<file path="src/rtl/itch_feed_arb.sv">
// itch_feed_arb: packet-atomic round-robin merge of N_PORTS Avalon-ST ITCH
// feeds onto one 64-bit stream for itch_parser. A port wins the grant only with
// a start-of-packet beat and keeps it until its end-of-packet beat is accepted
// downstream. Non-SOP beats seen while idle are drained and counted.
// Optional per-port packet counters: define ITCH_FEED_ARB_PKT_CNT_EN.
module itch_feed_arb #(
  parameter int N_PORTS  = 2,
  parameter int STREAM_W = 64
) (
  input  logic                         clk,
  input  logic                         rst,
  input  logic [N_PORTS-1:0]           s_valid,
  output logic [N_PORTS-1:0]           s_ready,
  input  logic [N_PORTS*STREAM_W-1:0]  s_data,
  input  logic [N_PORTS-1:0]           s_sop,
  input  logic [N_PORTS-1:0]           s_eop,
  input  logic [N_PORTS*3-1:0]         s_empty,
  output logic                         m_valid,
  input  logic                         m_ready,
  output logic [STREAM_W-1:0]          m_data,
  output logic                         m_sop,
  output logic                         m_eop,
  output logic [2:0]                   m_empty,
  output logic [N_PORTS-1:0]           grant_oh,
  output logic                         busy,
  output logic [15:0]                  drop_cnt,
  output logic [N_PORTS*32-1:0]        pkt_cnt
);

  localparam int PTR_W = (N_PORTS > 1) ? $clog2(N_PORTS) : 1;
  localparam int CNT_W = $clog2(N_PORTS + 1);
  localparam logic [PTR_W-1:0] LAST_IDX = PTR_W'(N_PORTS - 1);
  localparam logic [PTR_W:0]   N_EXT    = (PTR_W+1)'(N_PORTS);

  typedef enum logic {IDLE, LOCK} state_t;

  state_t              state, state_nxt;
  logic [N_PORTS-1:0]  grant_nxt;
  logic [PTR_W-1:0]    g_idx, g_idx_nxt;
  logic                busy_nxt;
  logic [PTR_W-1:0]    rr_ptr, rr_nxt;
  logic [15:0]         drop_nxt;

  logic [N_PORTS-1:0]  cand;
  logic [N_PORTS-1:0]  drain;
  logic                win_found;
  logic [PTR_W-1:0]    win_idx;
  logic [N_PORTS-1:0]  win_oh;

  logic [STREAM_W-1:0] data_a  [N_PORTS];
  logic [2:0]          empty_a [N_PORTS];

  // Saturating add of this cycle's drained-beat count onto the drop counter.
  function automatic logic [15:0] sat_add16(input logic [15:0] a,
                                            input logic [CNT_W-1:0] inc);
    logic [16:0] sum;
    sum = {1'b0, a} + 17'(inc);
    return sum[16] ? 16'hFFFF : sum[15:0];
  endfunction

  // Number of ports draining a beat this cycle.
  function automatic logic [CNT_W-1:0] count_ones(input logic [N_PORTS-1:0] v);
    logic [CNT_W-1:0] n;
    n = '0;
    for (int i = 0; i < N_PORTS; i++) begin
      n = n + CNT_W'(v[i]);
    end
    return n;
  endfunction

  for (genvar p = 0; p < N_PORTS; p++) begin : g_unpack
    assign data_a[p]  = s_data[p*STREAM_W +: STREAM_W];
    assign empty_a[p] = s_empty[p*3 +: 3];
  end

  assign cand  = s_valid & s_sop;
  assign drain = s_valid & ~s_sop;

  // Round-robin search: first SOP candidate at or after rr_ptr, wrapping.
  always_comb begin
    logic [PTR_W:0] idx;
    win_found = 1'b0;
    win_idx   = '0;
    idx       = '0;
    for (int k = 0; k < N_PORTS; k++) begin
      idx = {1'b0, rr_ptr} + (PTR_W+1)'(k);
      if (idx >= N_EXT) idx = idx - N_EXT;
      if (!win_found && cand[idx[PTR_W-1:0]]) begin
        win_found = 1'b1;
        win_idx   = idx[PTR_W-1:0];
      end
    end
    win_oh = N_PORTS'(1) << win_idx;
  end

  // Next-state, grant bookkeeping and the combinational stream mux.
  always_comb begin
    state_nxt = state;
    grant_nxt = grant_oh;
    g_idx_nxt = g_idx;
    busy_nxt  = busy;
    rr_nxt    = rr_ptr;
    drop_nxt  = drop_cnt;
    s_ready   = '0;
    m_valid   = 1'b0;
    m_data    = '0;
    m_sop     = 1'b0;
    m_eop     = 1'b0;
    m_empty   = '0;
    case (state)
      IDLE: begin
        // SOP beats are held for the winner; anything else is thrown away.
        s_ready  = drain;
        drop_nxt = sat_add16(drop_cnt, count_ones(drain));
        if (win_found) begin
          state_nxt = LOCK;
          grant_nxt = win_oh;
          g_idx_nxt = win_idx;
          busy_nxt  = 1'b1;
        end
      end
      LOCK: begin
        m_valid        = s_valid[g_idx];
        m_data         = data_a[g_idx];
        m_sop          = s_sop[g_idx];
        m_eop          = s_eop[g_idx];
        m_empty        = empty_a[g_idx];
        s_ready[g_idx] = m_ready;
        if (s_valid[g_idx] && m_ready && s_eop[g_idx]) begin
          state_nxt = IDLE;
          grant_nxt = '0;
          busy_nxt  = 1'b0;
          rr_nxt    = (g_idx == LAST_IDX) ? '0 : g_idx + PTR_W'(1);
        end
      end
      default: state_nxt = IDLE;
    endcase
  end

  // Control state register with synchronous reset.
  always_ff @(posedge clk) begin
    if (rst) begin
      state    <= IDLE;
      grant_oh <= '0;
      g_idx    <= '0;
      busy     <= 1'b0;
      rr_ptr   <= '0;
      drop_cnt <= '0;
    end else begin
      state    <= state_nxt;
      grant_oh <= grant_nxt;
      g_idx    <= g_idx_nxt;
      busy     <= busy_nxt;
      rr_ptr   <= rr_nxt;
      drop_cnt <= drop_nxt;
    end
  end

`ifdef ITCH_FEED_ARB_PKT_CNT_EN
  logic        pkt_done;
  logic [31:0] pkt_q [N_PORTS];

  assign pkt_done = (state == LOCK) && s_valid[g_idx] && m_ready && s_eop[g_idx];

  // Per-port forwarded packet counters, wrapping at 32 bits.
  always_ff @(posedge clk) begin
    if (rst) begin
      for (int p = 0; p < N_PORTS; p++) pkt_q[p] <= '0;
    end else if (pkt_done) begin
      pkt_q[g_idx] <= pkt_q[g_idx] + 32'd1;
    end
  end

  for (genvar p = 0; p < N_PORTS; p++) begin : g_pkt_cnt
    assign pkt_cnt[p*32 +: 32] = pkt_q[p];
  end
`else
  assign pkt_cnt = '0;
`endif

endmodule

</file>
<file path="config.mk">
export PLATFORM = ihp-sg13g2
export DESIGN_NAME = itch_feed_arb
export DESIGN_NICKNAME = d
export VERILOG_FILES = /design/src/rtl/itch_feed_arb.sv
export SDC_FILE = /design/constraint.sdc
export NUM_CORES = 1
export LEC_CHECK = 0
export BUFFER_PORTS_ARGS = -buffer_cell sg13g2_buf_2
export CAP_MARGIN = 20
export CORE_MARGIN = 35
export CORE_UTILIZATION = 42
export DETAILED_ROUTE_END_ITERATION = 16
export GPL_ROUTABILITY_DRIVEN = 0
export HOLD_SLACK_MARGIN = 0.05
export PLACE_DENSITY = 0.89
export SYNTH_ARGS = -nofsm -noshare
export SYNTH_HDL_FRONTEND = slang
export SYNTH_SLANG_ARGS = --single-unit
export TNS_END_PERCENT = 50
</file>
<file path="constraint.sdc">
create_clock -name clk -period 2.9 [get_ports clk]
set_input_delay 0.435 -clock clk [delete_from_list [all_inputs] [get_ports clk]]
set_output_delay 0.435 -clock clk [all_outputs]
set_load 0.05 [all_outputs]
</file>
==> results of run 1 <==
==> cell usage in the layout (no fill, tap or decap), drive strengths merged, types with 7 or more instances in the layout <==
master | netlist | final
dfrbpq | 22 | 22
nor3 | 8 | 8
inv | 8 | 10
buf | 92 | 277
o21ai | 11 | 11
nand2 | 77 | 77
tiehi | 1 | 22
xnor2 | 12 | 12
tielo | 1 | 64
nor2b | 7 | 7
nand2b | 74 | 74
a21oi | 86 | 86
==> layer usage <==
layer | up-vias | track usage [%]
Metal5 | - | 0
Metal4 | 0 | 0
Metal3 | 99 | 13.9
Metal2 | 1622 | 25.8
Metal1 | 1813 | -
==> worst reg2reg max path, stage by stage (launching register included) <==
cell and delay, ps:
dfrbpq_1 240, and4_2 230, nand4_1 110, a21oi_2 100, nand4_1 370, o21ai_1 110
==> power by group <==
group / internal [mW] / switching [mW]
Sequential: 0.420 / 0.00588
Clock: 0.0656 / 0.0674
Combinational: 0.139 / 0.339
Total: 0.625 / 0.412
==> logic make-up (layout without fill, tap and decap cells) <==
logic type / after synthesis / in the layout
simple gates: 195 / 195
compound gates: 100 / 100
buf+inv: 100 / 287
flops: 22 / 22
xor+xnor: 12 / 12
other cells: 2 / 86
mux: 1 / 1
==> through the flow <==
step / util, % / power (mW) / setup slack [ps] / cell area, um2 / std cells
6_report: 68.3 / 1.04 / 958 / 7020 / 703
5_1_grt: 68.3 / 1.08 / 807 / 7020 / 703
3_5_place_dp: 67.4 / 0.894 / 1170 / 6940 / 696
4_1_cts: 68.3 / 1.03 / 953 / 7020 / 703
2_1_floorplan: - / 0.752 / 1470 / 5210 / 516
3_3_place_gp: 67.4 / 0.887 / 1250 / 6940 / 696
==> path summary, 6_finish.rpt <==
| check | startpoint | to | slack (ps) | cells past startpoint |
|---|---|---|---|---|
| worst max-delay path | g_idx$_SDFFE_PP0P_ | m_data[15] | 960 | 8 |
| worst min-delay path | grant_oh[0]$_SDFFE_PP0P_ | grant_oh[0]$_SDFFE_PP0P_ | 310 | 2 |
| worst max register to register | drop_cnt[3]$_SDFFE_PP0N_ | drop_cnt[5]$_SDFFE_PP0N_ | 1600 | 5 |
| worst min register to register | grant_oh[0]$_SDFFE_PP0P_ | grant_oh[0]$_SDFFE_PP0P_ | 310 | 2 |
==> area by class of cell <==
type,count,share of cell area (%)
multi-input cells,308,39.8
inverters,8,0.620
repair buffers,272,34.1
flip-flops and latches,22,15.4
tie cells,86,8.89
clock inverters,2,0.155
clock buffers,5,1.03
==> state kept, by name, indices dropped and copies added, names as in the netlist <==
signal    count
rr_ptr        1
g_idx         1
state         1
busy          1
grant_oh      2
drop_cnt     16
==> key figures, run 1 <==
Final layout
  – Layout area overhead: 52.4%
  – Seq. cell area: about 1100 um2
  – Final nets: 846
  – Multi-input combinational cell area: roughly 2800 um2
  – Fill cells: between 500 and 600
  – Share of layout cells above drive strength 1: 34.6%
  – Antenna Cells: 0

Synth
  – Cells taking the most area after synthesis: dfrbpq_1, a21oi_1, nand2b_1
  – Post-synthesis xor/xnor area fraction: under 10%
  – Post-synth cell types: 29
  – Most frequent cells after synthesis: buf_1, a21oi_1, nand2_1
  – Most common flop cell mapped by yosys: dfrbpq_1
  – Mapped Avg Cell Area: 10.7 um2
  – Compound-Gate Fraction of Synth Area: 20.2%
  – Combinational family with the most area after synthesis: simple AND/OR/NAND/NOR gates
  – Cell Area, Synth: 4600 um2
  – YS warnings: 1
  – Mux share of post-synthesis cell area: 0.394%
  – Cells after Synth: 432
  – Most frequent cell after synthesis: buf_1
  – Register area share after synthesis: between 20% and 30%
  – Yosys reg bits: 22
  – Simple-gate share of the synthesized area: 36.3%
  – Area leader, netlist: dfrbpq_1
  – Yosys top cell area share: 23.4%

Routing
  – # DRC: 0
  – Vias: 3,534
  – Initial DRC Count: ~220
  – DR WL Metal4: 577 um
  – Metal3 WL post-DR: 9.56 mm
  – Final WL: 23.5 mm
  – Top routing layer used: Metal4
  – Wl on Metal2: 13.4 mm
  – Via/cell ratio: 5.03
  – Routed WL per cell: 33.4 um
  – Detailed Routing Iterations Pass 1: 4
  – DRT antenna net count: 0

CTS
  – CTS Hold Bufs: 0
  – Clk root buf: buf_4
  – Number of buffers created by CTS: 5
  – H-tree Lvls: 2
  – Longest Clk Path Bufs: 2
  – Post_cts resized: 0
  – CTS tree: built
  – Reg clk slew, reported paths: ~50 ps
  – CTS Sinks: 22
  – Worst-skew pair later-pin latency: 190 ps
  – Postcts setup bufs: 0

STA
  – Count of pins over their slew limit: 0
  – Max-fanout violation count: 0
  – Max frequency: slightly above 0.5 GHz
  – Final setup viols: 0
  – Setup TNS: 0 ps
  – Final period utilization: 67.0%
  – RSZ-0062 raised after global routing: no
  – Clock Skew: 6.76 ps
  – Final hold vios: 0
  – Slew Limit Headroom: 84.2%
  – WHS: 308 ps
  – Worst-Margin Slew: 397 ps
  – Final min period: 1940 ps

Power
  – Leakage: 240 nW
  – Pwr dens: 148 nW/um2
  – Max VDD drop: approximately 1.6 mV

GRT
  – Total GRT Usage: under 10%
  – Vias in the first global route: 3,171
  – Global-route wire length before repair: 30.7 mm
  – Gr ovfl total: 0
  – Largest net degree at the start of global routing: 9
  – Antenna violations before repair: 0

Floorplan
  – Core area: 10,300 um2
  – Cell row count: 26
  – Starting utilization of the core area: 44.8%
  – Die Y: 175 um
  – Tap Count: 0
  – Chip Width: approximately 170 um
  – Die area: 30,500 um2
  – I/O pin total: 298

Setup path
  – CP Class: flop to primary output
  – Critical path cell sequence: buf_1 > buf_1 > buf_1 > buf_1 > buf_1 > nand2_1 > a21oi_1 > buf_2
  – CP required: about 2500 ps
  – Delay of the slowest critical-path stage: 220 ps
  – Setup crit end kind: primary output
  – Slowest-stage cell, CP: dfrbpq_1
  – Critical path peak fanout: 8
  – Critical Path Start Type: flop
  – Crit path buffers/inverters: 6
  – WP data arrival: 1510 ps
  – CP top delay family: buffers and inverters
  – CP dominant cell by count: buf_1

Placed design
  – PortBufs: 233
  – Placed wire-length estimate: ~22 mm

Outcome
  – Status: completed

Job
  – Max_cap viols: 0

Hold path
  – Worst min path class: flop to flop
(Power assumes the default switching activity.)
==> run 2, diff against run 1 <==
--- a/config.mk
+++ b/config.mk
@@ -8,11 +8,11 @@
 export BUFFER_PORTS_ARGS = -buffer_cell sg13g2_buf_2
 export CAP_MARGIN = 20
 export CORE_MARGIN = 35
-export CORE_UTILIZATION = 42
+export CORE_UTILIZATION = 35
 export DETAILED_ROUTE_END_ITERATION = 16
 export GPL_ROUTABILITY_DRIVEN = 0
 export HOLD_SLACK_MARGIN = 0.05
-export PLACE_DENSITY = 0.89
+export PLACE_DENSITY = 0.79
 export SYNTH_ARGS = -nofsm -noshare
 export SYNTH_HDL_FRONTEND = slang
 export SYNTH_SLANG_ARGS = --single-unit
==> constraint.sdc (replaced) <==
create_clock -name clk -period 1.6 [get_ports clk]
set_input_delay 0.24 -clock clk [delete_from_list [all_inputs] [get_ports clk]]
set_output_delay 0.24 -clock clk [all_outputs]
set_load 0.05 [all_outputs]
==> run 2 against run 1 <==
  * Via count decreased by 1.4%
  * Worst setup slack got worse by 820 ps
  * Power increased by 81%
  * Largest cell class unchanged
==> key figures, run 2 (synthesis gave the netlist of run 1 again) <==
STA
  – Slew Limit Headroom: 92.2% (was 84.2%)
  – Final setup viols: 0 (unchanged)
  – Max-fanout violation count: 0 (unchanged)
  – Count of pins over their slew limit: 0 (unchanged)
  – Final min period: 1470 ps
  – Clock Skew: 4.30 ps (was 6.76 ps)
  – Worst-Margin Slew: 196 ps (was 397 ps)
  – Max frequency: 0.682 GHz
  – RSZ-0062 raised after global routing: no (unchanged)
  – WHS: 259 ps (was 308 ps)
  – Setup TNS: 0 ps (unchanged)
  – Final hold vios: 0 (unchanged)
  – Final period utilization: approximately nine tenths

Routing
  – Routed WL per cell: 32.7 um (was 33.4 um)
  – DRT antenna net count: 0 (unchanged)
  – Via/cell ratio: 4.92 (was 5.03)
  – Vias: 3,486 (was 3,534)
  – Initial DRC Count: 255 (was 224)
  – Detailed Routing Iterations Pass 1: 4 (unchanged)
  – Final WL: 23.2 mm (was 23.5 mm)
  – # DRC: 0 (unchanged)

Final layout
  – Antenna Cells: 0 (unchanged)
  – Layout area overhead: 53.5% (was 52.4%)
  – Most flops, register: drop_cnt (unchanged)
  – Util after Layout: 56.4% (was 68.3%)
  – Final nets: 852 (was 846)
  – Most frequent cells in the layout: buf_2, a21oi_1, nand2_1 (unchanged)
  – Largest registers: drop_cnt (16), grant_oh (2) (unchanged)
  – Largest register FFs: 16 (unchanged)
  – Leading cell type in the layout, fill and taps excluded: buf_2 (unchanged)
  – Share of layout cells above drive strength 1: 34.6% (about the same)

Setup path
  – CP required: 1360 ps (was 2470 ps)
  – R2R cell count: 6 (was 5)
  – Setup crit end kind: primary output (unchanged)
  – CP Class: flop to primary output (unchanged)
  – WP data arrival: 1230 ps (was 1510 ps)
  – Critical R2R Launch: drop_cnt[3]$_SDFFE_PP0N_ (unchanged)
  – Critical Path Start Type: flop (unchanged)
  – R2r setup slk: 300 ps (was 1600 ps)
  – Critical path peak fanout: 8 (unchanged)
  – RR Endpoint: drop_cnt[3]$_SDFFE_PP0N_ (was drop_cnt[5]$_SDFFE_PP0N_)

Power
  – Total power: 1.88 mW (was 1.04 mW)
  – Pwr dens: 266 nW/um2 (was 148 nW/um2)
  – Max VDD drop: 5.39 mV (was 1.57 mV)
  – Leakage: 372 nW (was 240 nW)

CTS
  – Reg clk slew, reported paths: 40 ps (was 50 ps)
  – CTS Hold Bufs: 0 (unchanged)
  – H-tree Lvls: 2 (unchanged)
  – Longest Clk Path Bufs: 2 (unchanged)
  – Post_cts resized: 0 (unchanged)
  – Number of buffers created by CTS: 5 (unchanged)
  – Clk root buf: buf_4 (unchanged)
  – CTS Sinks: 22 (unchanged)
  – Postcts setup bufs: 0 (unchanged)
  – Worst-skew pair later-pin latency: 190 ps (about the same)
  – CTS tree: built (unchanged)

Job
  – Max_cap viols: 0 (unchanged)

Floorplan
  – Die Y: 185 um (was 175 um)
  – I/O pin total: 298 (unchanged)
  – Cell row count: 29 (was 26)
  – Core area: 12,500 um2 (was 10,300 um2)
  – Die area: 34,100 um2 (was 30,500 um2)
  – Tap Count: 0 (unchanged)
  – Starting utilization of the core area: 36.8% (was 44.8%)
  – Chip Width: 185 um (was 175 um)

Hold path
  – Hold Startpoint: s_eop[0] (was grant_oh[0]$_SDFFE_PP0P_)
  – Worst Hold Endpoint: rr_ptr$_SDFFE_PP0P_ (was grant_oh[0]$_SDFFE_PP0P_)
  – Worst min path class: primary input to flop (was flop to flop)
  – Min-Delay Path Depth: 3 (was 2)

GRT
  – Global-route wire length before repair: 29.9 mm (was 30.7 mm)
  – Total GRT Usage: 8.39% (was 9.61%)
  – Antenna violations before repair: 0 (unchanged)
  – Metal3 usage: 12.6% (was 13.9%)
  – Metal4 Track Usage GR: 0% (unchanged)
  – Gr ovfl total: 0 (unchanged)
  – Largest net degree at the start of global routing: 9 (unchanged)
  – Metal2 Use GR: 22.0% (was 25.8%)
  – Vias in the first global route: 3,338 (was 3,171)
  – Global routing's busiest layer: Metal2 (unchanged)

Placed design
  – Placed wire-length estimate: 21.4 mm (was 21.7 mm)
  – PortBufs: 233 (unchanged)

Outcome
  – Status: completed (unchanged)
run 2: layer usage:
layer	vias up	routed length [um]	part of all wire [%]
Metal5	-	0	0
Metal4	0	774	3.3
Metal3	106	9740	42
Metal2	1551	12600	55
Metal1	1829	-	-
run 2: worst max-delay path by stage:
| stage | slack (ps) | start | to | cells past startpoint |
|---|---|---|---|---|
| after CTS | 120 | state$_SDFF_PP0_ | m_data[32] | 5 |
| after detailed placement | 350 | state$_SDFF_PP0_ | m_data[32] | 5 |
| after floorplan | 330 | drop_cnt[3]$_SDFFE_PP0N_ | drop_cnt[10]$_SDFFE_PP0N_ | 6 |
| after global placement | 390 | drop_cnt[3]$_SDFFE_PP0N_ | drop_cnt[3]$_SDFFE_PP0N_ | 6 |
| after global routing | 30 | state$_SDFF_PP0_ | m_data[32] | 5 |
| final | 130 | g_idx$_SDFFE_PP0P_ | m_data[52] | 6 |
run 2: power breakdown:
| part | switching, mW | internal (mW) |
|---|---|---|
| combinational | 0.610 | 0.255 |
| sequential | 0.0118 | 0.762 |
| clock | 0.119 | 0.119 |
| total | 0.740 | 1.14 |
run 2: through the flow:
| stage | setup slack, ps | area, um2 | std cells |
|---|---|---|---|
| floorplan | 330 | 5210 | 516 |
| global placement | 389 | 6980 | 701 |
| detailed placement | 345 | 6980 | 702 |
| CTS | 123 | 7070 | 709 |
| global route | 25.6 | 7070 | 709 |
| finish | 134 | 7070 | 709 |
run 2: layout make-up:
class	instances	area (um2)
clock buffer	5	72.6
clock inverter	2	10.9
fill	769	5460
inverter	8	43.5
multi-input combinational	308	2790
sequential	22	1080
tie	86	624
timing repair buffer	278	2440
run 2: worst max-delay path, stage by stage (launching register included):
cell and delay, ps:
dfrbpq_1 250, buf_1 180, buf_1 120, buf_1 160
nand2_1 70, a21oi_1 80, buf_2 170
==> run 3, diff against run 2 <==
--- a/config.mk
+++ b/config.mk
@@ -13,6 +13,7 @@
 export GPL_ROUTABILITY_DRIVEN = 0
 export HOLD_SLACK_MARGIN = 0.05
 export PLACE_DENSITY = 0.79
+export RECOVER_POWER = 100
 export SYNTH_ARGS = -nofsm -noshare
 export SYNTH_HDL_FRONTEND = slang
 export SYNTH_SLANG_ARGS = --single-unit
==> run 3 against run 2 <==
  * Worst hold slack worse by 2.5 ps
  * Fmax is 0.53% lower
  * Count of clock-buffer cells in the layout stayed put
  * Critical endpoint is now m_data[34]
==> key figures, run 3 (synthesis gave the netlist of run 1 again) <==
Outcome
  – Status: completed (unchanged)

Placed design
  – PortBufs: 233 (unchanged)
  – Dpl cells: 702 (unchanged)
  – Placed wire-length estimate: 21.4 mm (unchanged)

Final layout
  – Most flops, register: drop_cnt (unchanged)
  – Most frequent cells in the layout: buf_2, buf_1, a21oi_1 (was buf_2, a21oi_1, nand2_1)
  – Util after Layout: 55.7% (was 56.4%)
  – Layout area overhead: 51.4% (was 53.5%)
  – Largest register FFs: 16 (unchanged)
  – Final nets: 852 (unchanged)
  – Leading cell type in the layout, fill and taps excluded: buf_2 (unchanged)
  – Non-Filler Instances: 709 (unchanged)
  – Share of layout cells above drive strength 1: 27.4% (was 34.6%)
  – Antenna Cells: 0 (unchanged)
  – Largest registers: drop_cnt (16), grant_oh (2) (unchanged)

Setup path
  – Critical Path Start Type: flop (unchanged)
  – WP data arrival: 1230 ps (about the same)
  – CP required: 1360 ps (about the same)
  – CP Class: flop to primary output (unchanged)
  – Setup crit end kind: primary output (unchanged)
  – Critical path peak fanout: 8 (unchanged)

GRT
  – Vias in the first global route: 3,338 (unchanged)
  – Global-route wire length before repair: 29.9 mm (unchanged)
  – Antenna violations before repair: 0 (unchanged)
  – Gr ovfl total: 0 (unchanged)
  – Total GRT Usage: 8.39% (unchanged)
  – Largest net degree at the start of global routing: 9 (unchanged)

Routing
  – Detailed Routing Iterations Pass 1: 4 (unchanged)
  – # DRC: 0 (unchanged)
  – Routed WL per cell: 32.7 um (about the same)
  – Initial DRC Count: 255 (unchanged)
  – Final WL: 23.2 mm (about the same)
  – Via/cell ratio: 4.93 (was 4.92)
  – DRT antenna net count: 0 (unchanged)
  – Vias: 3,496 (was 3,486)

Floorplan
  – Die area: 34,100 um2 (unchanged)
  – I/O pin total: 298 (unchanged)
  – Die Y: 185 um (unchanged)
  – Chip Width: 185 um (unchanged)
  – Starting utilization of the core area: 36.8% (unchanged)
  – Tap Count: 0 (unchanged)
  – Core area: 12,500 um2 (unchanged)
  – Cell row count: 29 (unchanged)

CTS
  – Reg clk slew, reported paths: 50 ps (was 40 ps)
  – Number of buffers created by CTS: 5 (unchanged)
  – H-tree Lvls: 2 (unchanged)
  – Longest Clk Path Bufs: 2 (unchanged)
  – Postcts setup bufs: 0 (unchanged)
  – Worst-skew pair later-pin latency: 190 ps (about the same)
  – Post_cts resized: 0 (unchanged)
  – CTS Sinks: 22 (unchanged)
  – CTS Hold Bufs: 0 (unchanged)
  – Clk root buf: buf_4 (unchanged)
  – CTS tree: built (unchanged)

STA
  – Final min period: 1470 ps (about the same)
  – Clock Skew: 6.25 ps (was 4.30 ps)
  – Max frequency: 0.678 GHz (was 0.682 GHz)
  – Setup TNS: 0 ps (unchanged)
  – Worst-Margin Slew: 258 ps (was 196 ps)
  – RSZ-0062 raised after global routing: no (unchanged)
  – Final hold vios: 0 (unchanged)
  – Slew Limit Headroom: 89.7% (was 92.2%)
  – Max-fanout violation count: 0 (unchanged)
  – Count of pins over their slew limit: 0 (unchanged)
  – Final setup viols: 0 (unchanged)
  – Final period utilization: 92.1% (was 91.6%)

Power
  – Max VDD drop: 5.30 mV (was 5.39 mV)
  – Total power: 1.86 mW (was 1.88 mW)
  – Leakage: 371 nW (was 372 nW)
  – Pwr dens: 267 nW/um2 (was 266 nW/um2)

Job
  – Max_cap viols: 0 (unchanged)

Hold path
  – Worst min path class: primary input to flop (unchanged)
run 3: changes by cell type in the layout (fill, tap and decap cells not counted):
cell,delta
buf_1,+49
buf_2,-49
and4_1,+1
a21oi_1,+1
and4_2,-1
a21oi_2,-1
run 3: layer usage:
layer / up-vias / wire length (um) / GRT usage, %
Metal1: 1829 / - / -
Metal2: 1567 / 12800 / 22.0
Metal3: 98 / 9730 / 12.6
Metal4: 2 / 603 / 0
Metal5: - / 7 / 0
run 3: critical path, cell delays in order, from the launching register on:
cell and delay (ps):
dfrbpq_1 250, buf_1 160, buf_1 110, buf_1 130
nand2_1 70, a21oi_1 80, buf_1 240
run 3: worst paths after layout:
path	start	endpoint	slack [ps]	cells after the start
max	g_idx$_SDFFE_PP0P_	m_data[34]	130	6
min	s_eop[0]	rr_ptr$_SDFFE_PP0P_	260	3
max reg2reg	drop_cnt[3]$_SDFFE_PP0N_	drop_cnt[3]$_SDFFE_PP0N_	280	6
min reg2reg	drop_cnt[14]$_SDFFE_PP0N_	drop_cnt[14]$_SDFFE_PP0N_	300	2
run 3: power breakdown:
part	internal (mW)	switching, mW
registers	0.762	0.0115
logic	0.241	0.608
clock network	0.119	0.122
total	1.12	0.742
run 3: layout make-up:
| class | instances | area (um2) |
|---|---|---|
| Clock inverter | 2 | 10.9 |
| Fill cell | 795 | 5550 |
| Inverter | 8 | 43.5 |
| Timing Repair Buffer | 278 | 2360 |
| Tie cell | 86 | 624 |
| Clock buffer | 5 | 72.6 |
| Multi-Input combinational cell | 308 | 2790 |
| Sequential cell | 22 | 1080 |
run 3: per-stage QoR:
step                      worst slack [ps]  hold WS (ps)  area, um2
after global placement                 389           292       6980
final                                  126           257       6970
after detailed placement               345           293       6980
after global routing                  25.6           264       6970
after CTS                              123           252       7070
after floorplan                        330           281       5210
